**src/rtl/id_ex_stage.sv**
```systemverilog
// ID/EX pipeline register with operand forwarding from EX/MEM and MEM/WB,
// operand-source muxing and load-use hazard detection.
module id_ex_stage (
  input  logic        clk,
  input  logic        reset,
  input  logic        stall,
  input  logic        flush,
  input  logic        id_valid,
  input  logic [4:0]  id_rs_addr,
  input  logic [4:0]  id_rt_addr,
  input  logic [4:0]  id_rd_addr,
  input  logic [31:0] id_rs_data,
  input  logic [31:0] id_rt_data,
  input  logic [31:0] id_imm,
  input  logic [4:0]  id_shamt,
  input  logic [5:0]  id_alufun,
  input  logic        id_sign,
  input  logic        id_alusrc1,
  input  logic        id_alusrc2,
  input  logic        id_regwrite,
  input  logic        id_memread,
  input  logic        id_memwrite,
  input  logic        exmem_regwrite,
  input  logic [4:0]  exmem_rd,
  input  logic [31:0] exmem_result,
  input  logic        memwb_regwrite,
  input  logic [4:0]  memwb_rd,
  input  logic [31:0] memwb_result,
  output logic [31:0] alu_a,
  output logic [31:0] alu_b,
  output logic [5:0]  alu_fun,
  output logic        alu_sign,
  output logic [31:0] ex_store_data,
  output logic [4:0]  ex_rd,
  output logic        ex_regwrite,
  output logic        ex_memread,
  output logic        ex_memwrite,
  output logic        ex_valid,
  output logic        load_use
);

  logic        valid_q, regwrite_q, memread_q, memwrite_q;
  logic [4:0]  rs_addr_q, rt_addr_q, rd_addr_q, shamt_q;
  logic [31:0] rs_data_q, rt_data_q, imm_q;
  logic [5:0]  alufun_q;
  logic        sign_q, alusrc1_q, alusrc2_q;
  logic [31:0] fwd_rs, fwd_rt;

  // A load in EX whose destination is read by the instruction in ID must be
  // separated by a bubble; suppressed while stalled so only one bubble is made.
  always_comb begin
    load_use = 1'b0;
    if (!stall && valid_q && memread_q && (rd_addr_q != 5'd0) && id_valid &&
        ((rd_addr_q == id_rs_addr) || (rd_addr_q == id_rt_addr)))
      load_use = 1'b1;
  end

  always_ff @(posedge clk) begin
    if (reset || (!stall && (flush || load_use))) begin
      valid_q    <= 1'b0;
      regwrite_q <= 1'b0;
      memread_q  <= 1'b0;
      memwrite_q <= 1'b0;
      rs_addr_q  <= 5'd0;
      rt_addr_q  <= 5'd0;
      rd_addr_q  <= 5'd0;
      rs_data_q  <= 32'd0;
      rt_data_q  <= 32'd0;
      imm_q      <= 32'd0;
      shamt_q    <= 5'd0;
      alufun_q   <= 6'd0;
      sign_q     <= 1'b0;
      alusrc1_q  <= 1'b0;
      alusrc2_q  <= 1'b0;
    end else if (!stall) begin
      valid_q    <= id_valid;
      regwrite_q <= id_regwrite & id_valid;
      memread_q  <= id_memread & id_valid;
      memwrite_q <= id_memwrite & id_valid;
      rs_addr_q  <= id_rs_addr;
      rt_addr_q  <= id_rt_addr;
      rd_addr_q  <= id_rd_addr;
      rs_data_q  <= id_rs_data;
      rt_data_q  <= id_rt_data;
      imm_q      <= id_imm;
      shamt_q    <= id_shamt;
      alufun_q   <= id_alufun;
      sign_q     <= id_sign;
      alusrc1_q  <= id_alusrc1;
      alusrc2_q  <= id_alusrc2;
    end
  end

  // EX/MEM is the younger producer, so it is checked first; $0 never forwards.
  always_comb begin
    fwd_rs = rs_data_q;
    if (exmem_regwrite && (exmem_rd != 5'd0) && (exmem_rd == rs_addr_q))
      fwd_rs = exmem_result;
    else if (memwb_regwrite && (memwb_rd != 5'd0) && (memwb_rd == rs_addr_q))
      fwd_rs = memwb_result;

    fwd_rt = rt_data_q;
    if (exmem_regwrite && (exmem_rd != 5'd0) && (exmem_rd == rt_addr_q))
      fwd_rt = exmem_result;
    else if (memwb_regwrite && (memwb_rd != 5'd0) && (memwb_rd == rt_addr_q))
      fwd_rt = memwb_result;
  end

  assign alu_a         = alusrc1_q ? {27'd0, shamt_q} : fwd_rs;
  assign alu_b         = alusrc2_q ? imm_q : fwd_rt;
  assign ex_store_data = fwd_rt;
  assign alu_fun       = alufun_q;
  assign alu_sign      = sign_q;
  assign ex_rd         = rd_addr_q;
  assign ex_regwrite   = regwrite_q;
  assign ex_memread    = memread_q;
  assign ex_memwrite   = memwrite_q;
  assign ex_valid      = valid_q;

endmodule

```
**config.mk**
```make
export PLATFORM = asap7
export DESIGN_NAME = id_ex_stage
export DESIGN_NICKNAME = d
export VERILOG_FILES = /design/src/rtl/id_ex_stage.sv
export SDC_FILE = /design/constraint.sdc
export NUM_CORES = 1
export LEC_CHECK = 0
export ABC_AREA = 1
export BUFFER_PORTS_ARGS = -buffer_cell BUFx2_ASAP7_75t_R
export CORE_UTILIZATION = 40
export CORNER = TC
export CTS_CLUSTER_SIZE = 16
export DETAILED_ROUTE_END_ITERATION = 6
export GPL_TIMING_DRIVEN = 0
export PLACE_DENSITY = 0.71
export SYNTH_ARGS = -nofsm -noshare
export SYNTH_HDL_FRONTEND = slang
export SYNTH_SLANG_ARGS = --single-unit
```
**constraint.sdc**
```tcl
# times in ps, capacitances in fF
create_clock -name clk -period 960 [get_ports clk]
set_input_delay 288 -clock clk [delete_from_list [all_inputs] [get_ports clk]]
set_output_delay 288 -clock clk [all_outputs]
set_load 1 [all_outputs]
```
## After elaboration in Yosys (flattened, before gate mapping)

Index checks and enable logic that the tools add are counted.

- Reductions and logical operators: 19
- Muxes and demuxes: 7
- Multipliers: 0
- Bitwise logic cells: 3
- Add/sub/neg operators: 0
- Divide/modulo/power cells: 0
- Eq/ne operators: 6
- Shifts and indexed selects: 0
- Order comparisons: 0

Operators with widths:

| kind | count |
|---|---|
| 32-bit two-way mux | 6 |
| 5-bit equality test | 6 |
| 5-bit nonzero test | 3 |
| 1-bit logical AND | 12 |
| 1-bit AND | 3 |
| 1-bit logical OR | 3 |
| 1-bit zero test | 1 |
| 1-bit two-way mux | 1 |

- ROM bits: 0
- Latch bits: 0
- Memories kept: 0
- Output and inout port bits: 113
- Flip-flop bits (word level): 129
- Bits in writable memories: 0

## Depth between registers and ports, before layout

Gate-level depths: netlist of the first run.

- Word-level depth: 10
- Mapped depth: 9
- Mapped depth without buffers: 7

## Worst setup path before layout of the first run

OpenSTA, ideal clock, no wires.

- Path type: input -> output
- Start: in exmem_rd[3]
- End: out alu_a[11]
- Path buffers: 2
- Setup slack: 200.9 ps
- Stages: 7
- Arrival: 471.1 ps
- Required time: 672.0 ps
- Path through: XOR2x2 -> AND3x1 -> AND3x1 -> BUFx3 -> INVx2 -> BUFx3 -> AOI21x1

- Word-level cells in the longest chain between the ends: 5
- Elaborated cells on any way between the ends: 6

Ends and longest elaborated chain:

| element | RTL line | source |
|---|---|---|
| from (decl) | 24 | `input logic [4:0] exmem_rd,` |
| 5-bit nonzero test | 97 | `if (exmem_regwrite && (exmem_rd != 5'd0) && (exmem_rd == rs_addr_q))` |
| 1-bit logical AND | 97 |  |
| 1-bit logical AND (*) | 97 |  |
| 32-bit two-way mux (*) | 97 |  |
| 32-bit two-way mux (*) | 109 | `assign alu_a = alusrc1_q ? {27'd0, shamt_q} : fwd_rs;` |
| to (decl) | 29 | `output logic [31:0] alu_a,` |

Every way passes the cells marked *; elsewhere a longest branch is shown, timed or not.

## Worst setup path after layout of the first run

- Start: in memwb_rd[4]
- End: out alu_b[30]

- Word-level cells in the longest chain between the ends: 6
- Elaborated cells on any way between the ends: 7

Ends and longest elaborated chain:

| element | RTL line | source |
|---|---|---|
| from (decl) | 27 | `input logic [4:0] memwb_rd,` |
| 5-bit nonzero test | 105 | `else if (memwb_regwrite && (memwb_rd != 5'd0) && (memwb_rd == rt_addr_q))` |
| 1-bit logical AND | 105 |  |
| 1-bit logical AND (*) | 105 |  |
| 32-bit two-way mux (*) | 105 |  |
| 32-bit two-way mux (*) | 103 | `if (exmem_regwrite && (exmem_rd != 5'd0) && (exmem_rd == rt_addr_q))` |
| 32-bit two-way mux (*) | 110 | `assign alu_b = alusrc2_q ? imm_q : fwd_rt;` |
| to (decl) | 30 | `output logic [31:0] alu_b,` |

Marked as above.

==> summary.txt, run 1 <==
Global route
  • First-pass GRT wire length: 5.87 mm
  • Total GRT Usage: 0.115
  • Total congestion overflow: 0
  • Pin count of the biggest net entering global routing: 17
  • Vias in the first global route: roughly 11000

STA
  • Worst hold slack: 74.5 ps
  • Actual slew at the worst max-slew pin: 86.5 ps
  • Worst slew margin: 0.730
  • TNS Setup: 0 ps
  • Final setup viols: 0
  • Final Max Tran Viols: 0
  • Minimum clock period: 848 ps
  • Peak Freq: around 1.2 GHz
  • Final hold violation count: 0
  • Final Cycle Share: 0.883
  • RSZ-0062 raised after global routing: false
  • Clock Skews: 5.10 ps

Placed design
  • DP HPWL: 3.26 mm
  • IO buf count: 320
  • Placement Cell Area: 164 um2
  • Dpl cells: approximately 1600
  • GPL Wtd Cong: between 0.5 and 0.6

Power and ir drop
  • Internal power: around 0.37 mW
  • Psw: 0.150 mW
  • Total power: 0.516 mW
  • Combinational share of power: 0.269
  • Cell Pwr Density: 3020 mW/mm2
  • Part of the power in registers: 0.346
  • Sw frac: 0.291
  • Peak supply drop: 0.00112 V
  • Clk pwr share: 0.385
  • Static leakage: 140 nW

Detailed routing
  • M3 Wirelength: 1.78 mm
  • Vias after detailed routing: 11067
  • M2 WL: around 1.6 mm
  • DRT antenna net count: 0
  • DR WL/cell: 2.45 um
  • Top sig layer: M5
  • DRC: 0
  • 1st-iter DRT viols: 101
  • Final WL: 4.02 mm
  • Vias per std cell: about 6.7
  • First-pass iteration count of the detailed router: 4
  • M4 WL: 433 um

Run status
  • Outcome: complete, no violations

Clock network
  • CTS tree: done
  • Clock Sinks: 129
  • CTS max path bufs: 2
  • Clk Latency, worst-skew pair: between 80 and 90 ps
  • Setup bufs post-CTS: 0
  • Reg clk slew, reported paths: 15 ps
  • CTS Root Cell: BUFx4
  • Hold Buf Count CTS: 0
  • TritonCTS Buffers: 17
  • Post_cts resized: 0
  • Max H-tree Level: 4

Logic synthesis
  • Register area share after synthesis: 0.274
  • Syn_area_per_cell: 0.119 um2
  • Synth unique cells: 23
  • Yosys warnings: 1
  • Most area-hungry cell type in the Yosys netlist: DFFHQNx1
  • Cell Area, Synth: 137 um2
  • Synthesized netlist cell count: 1153
  • Area contributors post-synth: DFFHQNx1 27%, NOR3x1 16%, NOR2x1 13%
  • Yosys reg bits: 129
  • Syn nets: about 1400
  • Post-synth top area share: 0.274

Final layout
  • NumNets Final: 1701
  • N_diodes: 0
  • Area Growth Syn to Fin: 24.4%
  • Share of layout cells above drive strength 1: 0.320
  • Final instance area: 171 um2
  • Non-Filler Instances: 1641

Setup path
  • Worst path bufs/invs: 4
  • Critical Path Stages: 10
  • Worst path required time: 672 ps
  • Worst path cell trace: BUFx2 > NOR3x1 > AOI21x1 > INVx1 > NOR3x1 > BUFx2 > NOR2x1 > OAI21x1 > AOI21x1 > BUFx2
  • Family with the most delay on the worst path: buffers and inverters
  • Crit path largest cell delay: roughly 54 ps
  • Worst r2r path cells: 8
  • Max Fanout on Critical Path: 10
  • Crit Path Category: input pin to output port
  • Crit path DAT: 560 ps
  • Startpoint Class: input pin
  • Worst path most repeated cell: BUFx2
  • CP max stage cell: BUFx2
  • CP endpoint kind: output port

Die
  • Die footprint: between 400 and 500 um2
  • Initial Util: 0.404
  • I/O Pins: 322
  • DIE HEIGHT: 20.5 um
  • Cell Rows: 68
  • Die width: between 20 and 25 um
  • Core box area: ~340 um2

Worst hold path
  • HP Class: flop to flop
  • Hold-critical path depth: 2

Flow run
  • Max-Cap Viols: 0
-- flip-flops by register name, indices dropped and copies added, names as in the netlist --
| name | count |
|---|---|
| imm_q | 32 |
| rs_data_q | 32 |
| rt_data_q | 32 |
| alu_fun | 6 |
| ex_rd | 5 |
| rs_addr_q | 5 |
| rt_addr_q | 5 |
| shamt_q | 5 |
| alu_sign | 1 |
| alusrc1_q | 1 |
| alusrc2_q | 1 |
| ex_memread | 1 |
| ex_memwrite | 1 |
| ex_regwrite | 1 |
| ex_valid | 1 |
-- metrics by stage --
step | setup slack, ps | utilization
global route | 96.9 | 0.503
global placement | 108 | 0.485
detailed placement | 108 | 0.485
CTS | 107 | 0.503
finish | 112 | 0.503
floorplan | 201 | -
-- layout make-up --
| type | instances | area [um2] |
|---|---|---|
| fill | 1842 | 168 |
| clock inverter | 3 | 0.219 |
| buffer | 91 | 7.29 |
| multi-input combinational | 779 | 85.4 |
| inverter | 154 | 6.77 |
| clock buffer | 29 | 5.99 |
| timing repair buffer | 320 | 23.3 |
| sequential | 129 | 37.6 |
| tap | 136 | 3.97 |
-- power by group through the flow --
| stage | clock network [mW] | logic (mW) | registers [mW] |
|---|---|---|---|
| 3_3_place_gp | 0 | 0.138 | 0.183 |
| 3_5_place_dp | 0 | 0.139 | 0.183 |
| 5_1_grt | 0.206 | 0.146 | 0.179 |
| 6_report | 0.199 | 0.139 | 0.179 |
| 4_1_cts | 0.200 | 0.140 | 0.179 |
| 2_1_floorplan | 0 | 0.0948 | 0.182 |
-- synthesized netlist by cell type (all sizes together) --
cell type / instances
NOR2: 202
AO21: 157
INV: 154
NOR3: 134
DFFHQN: 129
OAI21: 97
BUF: 91
NAND2: 71
AOI21: 68
XNOR2: 24
XOR2: 6
OR2: 5
AND3: 4
NAND3: 4
AOI22: 3
AND2: 1
AND4: 1
OA21: 1
OR3: 1
-- cell usage in the layout, fill, tap and decap left out, drive strengths merged --
| master | synthesis | routed |
|---|---|---|
| BUF | 91 | 440 |
| NOR2 | 202 | 202 |
| AO21 | 157 | 157 |
| INV | 154 | 157 |
| NOR3 | 134 | 134 |
| DFFHQN | 129 | 129 |
| OAI21 | 97 | 97 |
| NAND2 | 71 | 71 |
| AOI21 | 68 | 68 |
| XNOR2 | 24 | 24 |
| XOR2 | 6 | 6 |
| OR2 | 5 | 5 |
| NAND3 | 4 | 4 |
| AND3 | 4 | 4 |
| AOI22 | 3 | 3 |
| AND2 | 1 | 1 |
| AND4 | 1 | 1 |
| OR3 | 1 | 1 |
| OA21 | 1 | 1 |
-- path summary, 6_finish.rpt --
path,from,endpoint,slack [ps]
worst max-delay path,memwb_rd[4],alu_b[30],112
worst min-delay path,imm_q[17],imm_q[17],75
worst max register to register,ex_rd[0],rt_data_q[26],644
worst min register to register,imm_q[17],imm_q[17],75
-- routing by layer --
layer  up-vias  global-route usage
M1        4377                   -
M2        5789               0.264
M3         696               0.217
M4         205              0.0413
M5           0              0.0417
M6           0                   0
M7           -                   0
-- cells by family after synthesis --
kind of cell / count (synthesis) / synth area share
buffers and inverters: 245 / 0.103
AND/OR/NAND/NOR: 423 / 0.343
XOR/XNOR: 30 / 0.0351
AO/OA/AOI/OAI: 326 / 0.245
flip-flops: 129 / 0.274
-- worst register-to-register path: cells and delay by family (launching register included) --
kind	cells	stage delay [ps]
flip-flops	1	74
AND/OR/NAND/NOR	3	61
XOR/XNOR	1	47
AO/OA/AOI/OAI	2	39
buffers and inverters	2	87
Note: power is estimated with default switching activity, not from simulation.
==> run 2, diff against run 1 <==
CELL_PAD_IN_SITES_DETAIL_PLACEMENT = 0   (was not set)
CELL_PAD_IN_SITES_GLOBAL_PLACEMENT = 2   (was not set)
CORE_UTILIZATION = 35   (was 40)
PLACE_DENSITY = 0.94   (was 0.71)
==> run 2 against run 1 <==
Compared with the run above: cell count increased by 0.43%; clock skew is 0.27 ps lower; wire length rose by 5.7%; sequential share of layout area grew 0.079 points; die area rose by 13%; first-iteration DRC count did not move; non-clock buffer count unchanged; flip-flop and latch count unchanged; critical path depth did not move; worst hold slack better by 0.38 ps; combinational power is essentially flat; sequential power about the same; highest routed layer unchanged.
==> summary.txt, run 2 (synthesis gave the netlist of run 1 again) <==
Detailed routing
  • M2 WL: 1.72 mm (+8.7%)
  • DR WL/cell: 2.58 um (+5.3%)
  • Vias per std cell: 6.75 (+0.15%)
  • DRT antenna net count: 0 (unchanged)
  • M4 WL: 416 um (-3.9%)
  • M3 Wirelength: 1.89 mm (+6.6%)
  • DRC: 0 (unchanged)
  • Final WL: 4.25 mm (+5.7%)
  • Vias after detailed routing: 11131 (+0.58%)
  • 1st-iter DRT viols: 101 (unchanged)
  • First-pass iteration count of the detailed router: 4 (unchanged)
  • Top sig layer: M5

Placed design
  • GPL Wtd Cong: 0.562 (-2.9%)
  • IO buf count: 320 (unchanged)
  • Setup WS pre-CTS: 107 ps (-0.789 ps)
  • DP HPWL: 3.46 mm (+5.9%)

Clock network
  • Setup bufs post-CTS: 0 (unchanged)
  • Clk Latency, worst-skew pair: 85 ps (about the same)
  • Clock Sinks: 129 (unchanged)
  • Hold Buf Count CTS: 0 (unchanged)
  • TritonCTS Buffers: 17 (unchanged)
  • CTS max path bufs: 2 (unchanged)
  • Post_cts resized: 0 (unchanged)
  • Max H-tree Level: 4 (unchanged)
  • Reg clk slew, reported paths: 14 ps (about the same)
  • CTS tree: done
  • CTS Root Cell: BUFx4

Die
  • Core box area: 390 um2 (+15%)
  • Cell Rows: 73 (+7.4%)
  • Die footprint: 475 um2 (+13%)
  • Die width: 21.8 um (+6.2%)
  • DIE HEIGHT: 21.8 um (+6.2%)
  • Initial Util: 0.352 (-0.0524)
  • I/O Pins: 322 (unchanged)

Setup path
  • Worst path cell trace: BUFx2 > XNOR2x2 > NOR3x1 > NAND3x1 > INVx2 > BUFx3 > NAND2x1 > OAI21x1 > AOI21x1 > BUFx2
  • Max Fanout on Critical Path: 10 (unchanged)
  • Worst path required time: 672 ps (about the same)
  • Family with the most delay on the worst path: buffers and inverters
  • Startpoint Class: input pin
  • CP max stage cell: NAND3x1
  • Worst path bufs/invs: 4 (unchanged)
  • Crit path DAT: 567 ps (+7 ps)
  • Crit path largest cell delay: 47 ps (-7 ps)
  • Worst path most repeated cell: BUFx2
  • Crit Path Category: input pin to output port
  • CP endpoint kind: output port

Global route
  • Total GRT Usage: 0.107 (-0.00766)
  • Total congestion overflow: 0 (unchanged)
  • Pin count of the biggest net entering global routing: 17 (unchanged)
  • First-pass GRT wire length: 6.19 mm (+5.5%)
  • Vias in the first global route: 10767 (-0.91%)

Final layout
  • Area Growth Syn to Fin: 24.0%
  • Share of layout cells above drive strength 1: 0.319 (-0.00136)
  • NumNets Final: 1701 (unchanged)
  • N_diodes: 0 (unchanged)
  • Most frequent cells in the layout: 392 x BUFx2, 202 x NOR2x1, 157 x AO21x1, 152 x INVx1, 134 x NOR3x1
  • Largest registers: imm_q (32), rs_data_q (32), rt_data_q (32)
  • Commonest non-fill, non-tap cell in the layout: BUFx2
  • FILL cells: 2110 (+15%)

Power and ir drop
  • Total power: 0.492 mW (-4.6%)
  • Cell Pwr Density: 2900 mW/mm2 (-4.2%)
  • Static leakage: 138 nW (-1.0%)
  • Peak supply drop: 0.00104 V (-6.4%)

STA
  • Final Max Tran Viols: 0 (unchanged)
  • Final setup viols: 0 (unchanged)
  • Final hold violation count: 0 (unchanged)
  • Setup slack after layout: 105 ps (-6.85 ps)
  • Worst slew margin: 0.704 (-0.0259)
  • Peak Freq: 1.17 GHz (-0.80%)
  • TNS Setup: 0 ps (unchanged)
  • Clock Skews: 4.83 ps (-0.269 ps)
  • Actual slew at the worst max-slew pin: 94.8 ps (+8.27 ps)
  • Final Cycle Share: 0.890 (+0.00713)
  • Worst hold slack: 74.9 ps (+0.384 ps)
  • RSZ-0062 raised after global routing: false
  • Minimum clock period: 855 ps (+6.85 ps)

Flow run
  • Max-Cap Viols: 0 (unchanged)

Run status
  • Outcome: complete, no violations

Worst hold path
  • HP Class: flop to flop
-- run 2: report_power, final --
part | leakage [nW] | total [mW] | switching, mW | internal [mW]
registers | 29.1 | 0.179 | 0.00773 | 0.171
logic | 102 | 0.139 | 0.0739 | 0.0646
clock network | 7.73 | 0.175 | 0.0644 | 0.110
-- run 2: path summary, 6_finish.rpt --
path	to	slack, ps	startpoint	depth (start not counted)
min reg2reg	imm_q[12]	75	imm_q[12]	2
max	alu_b[30]	105	exmem_rd[3]	10
max reg2reg	rt_data_q[14]	646	ex_rd[0]	8
min	imm_q[12]	75	imm_q[12]	2
-- run 2: per-layer routing --
layer | up-vias | track usage
M3 | 656 | 0.202
M6 | 0 | 0
M7 | - | 0
M1 | 4374 | -
M4 | 195 | 0.0469
M5 | 0 | 0.0389
M2 | 5906 | 0.239
-- run 2: tightest hold or removal path: stages, from the launching register on --
cell,delay [ps]
DFFHQNx1,51
AO21x1,22
NOR3x1,13
-- run 2: through the flow --
| stage | instance area, um2 | instances | utilization |
|---|---|---|---|
| 2_1_floorplan | 137 | 1153 | - |
| 3_3_place_gp | 165 | 1619 | 0.423 |
| 3_5_place_dp | 165 | 1619 | 0.423 |
| 4_1_cts | 170 | 1648 | 0.436 |
| 5_1_grt | 170 | 1648 | 0.436 |
| 6_report | 170 | 1648 | 0.436 |
-- run 2: cell type report --
class	instances	area (um2)	area share
Multi-Input combinational cell	779	85.4	0.502
Sequential cell	129	37.6	0.221
Timing Repair Buffer	320	23.3	0.137
Buffer	91	7.29	0.0429
Inverter	154	6.77	0.0398
Clock buffer	28	5.23	0.0308
Tap cell	146	4.26	0.0250
Clock inverter	1	0.0729	0.000429
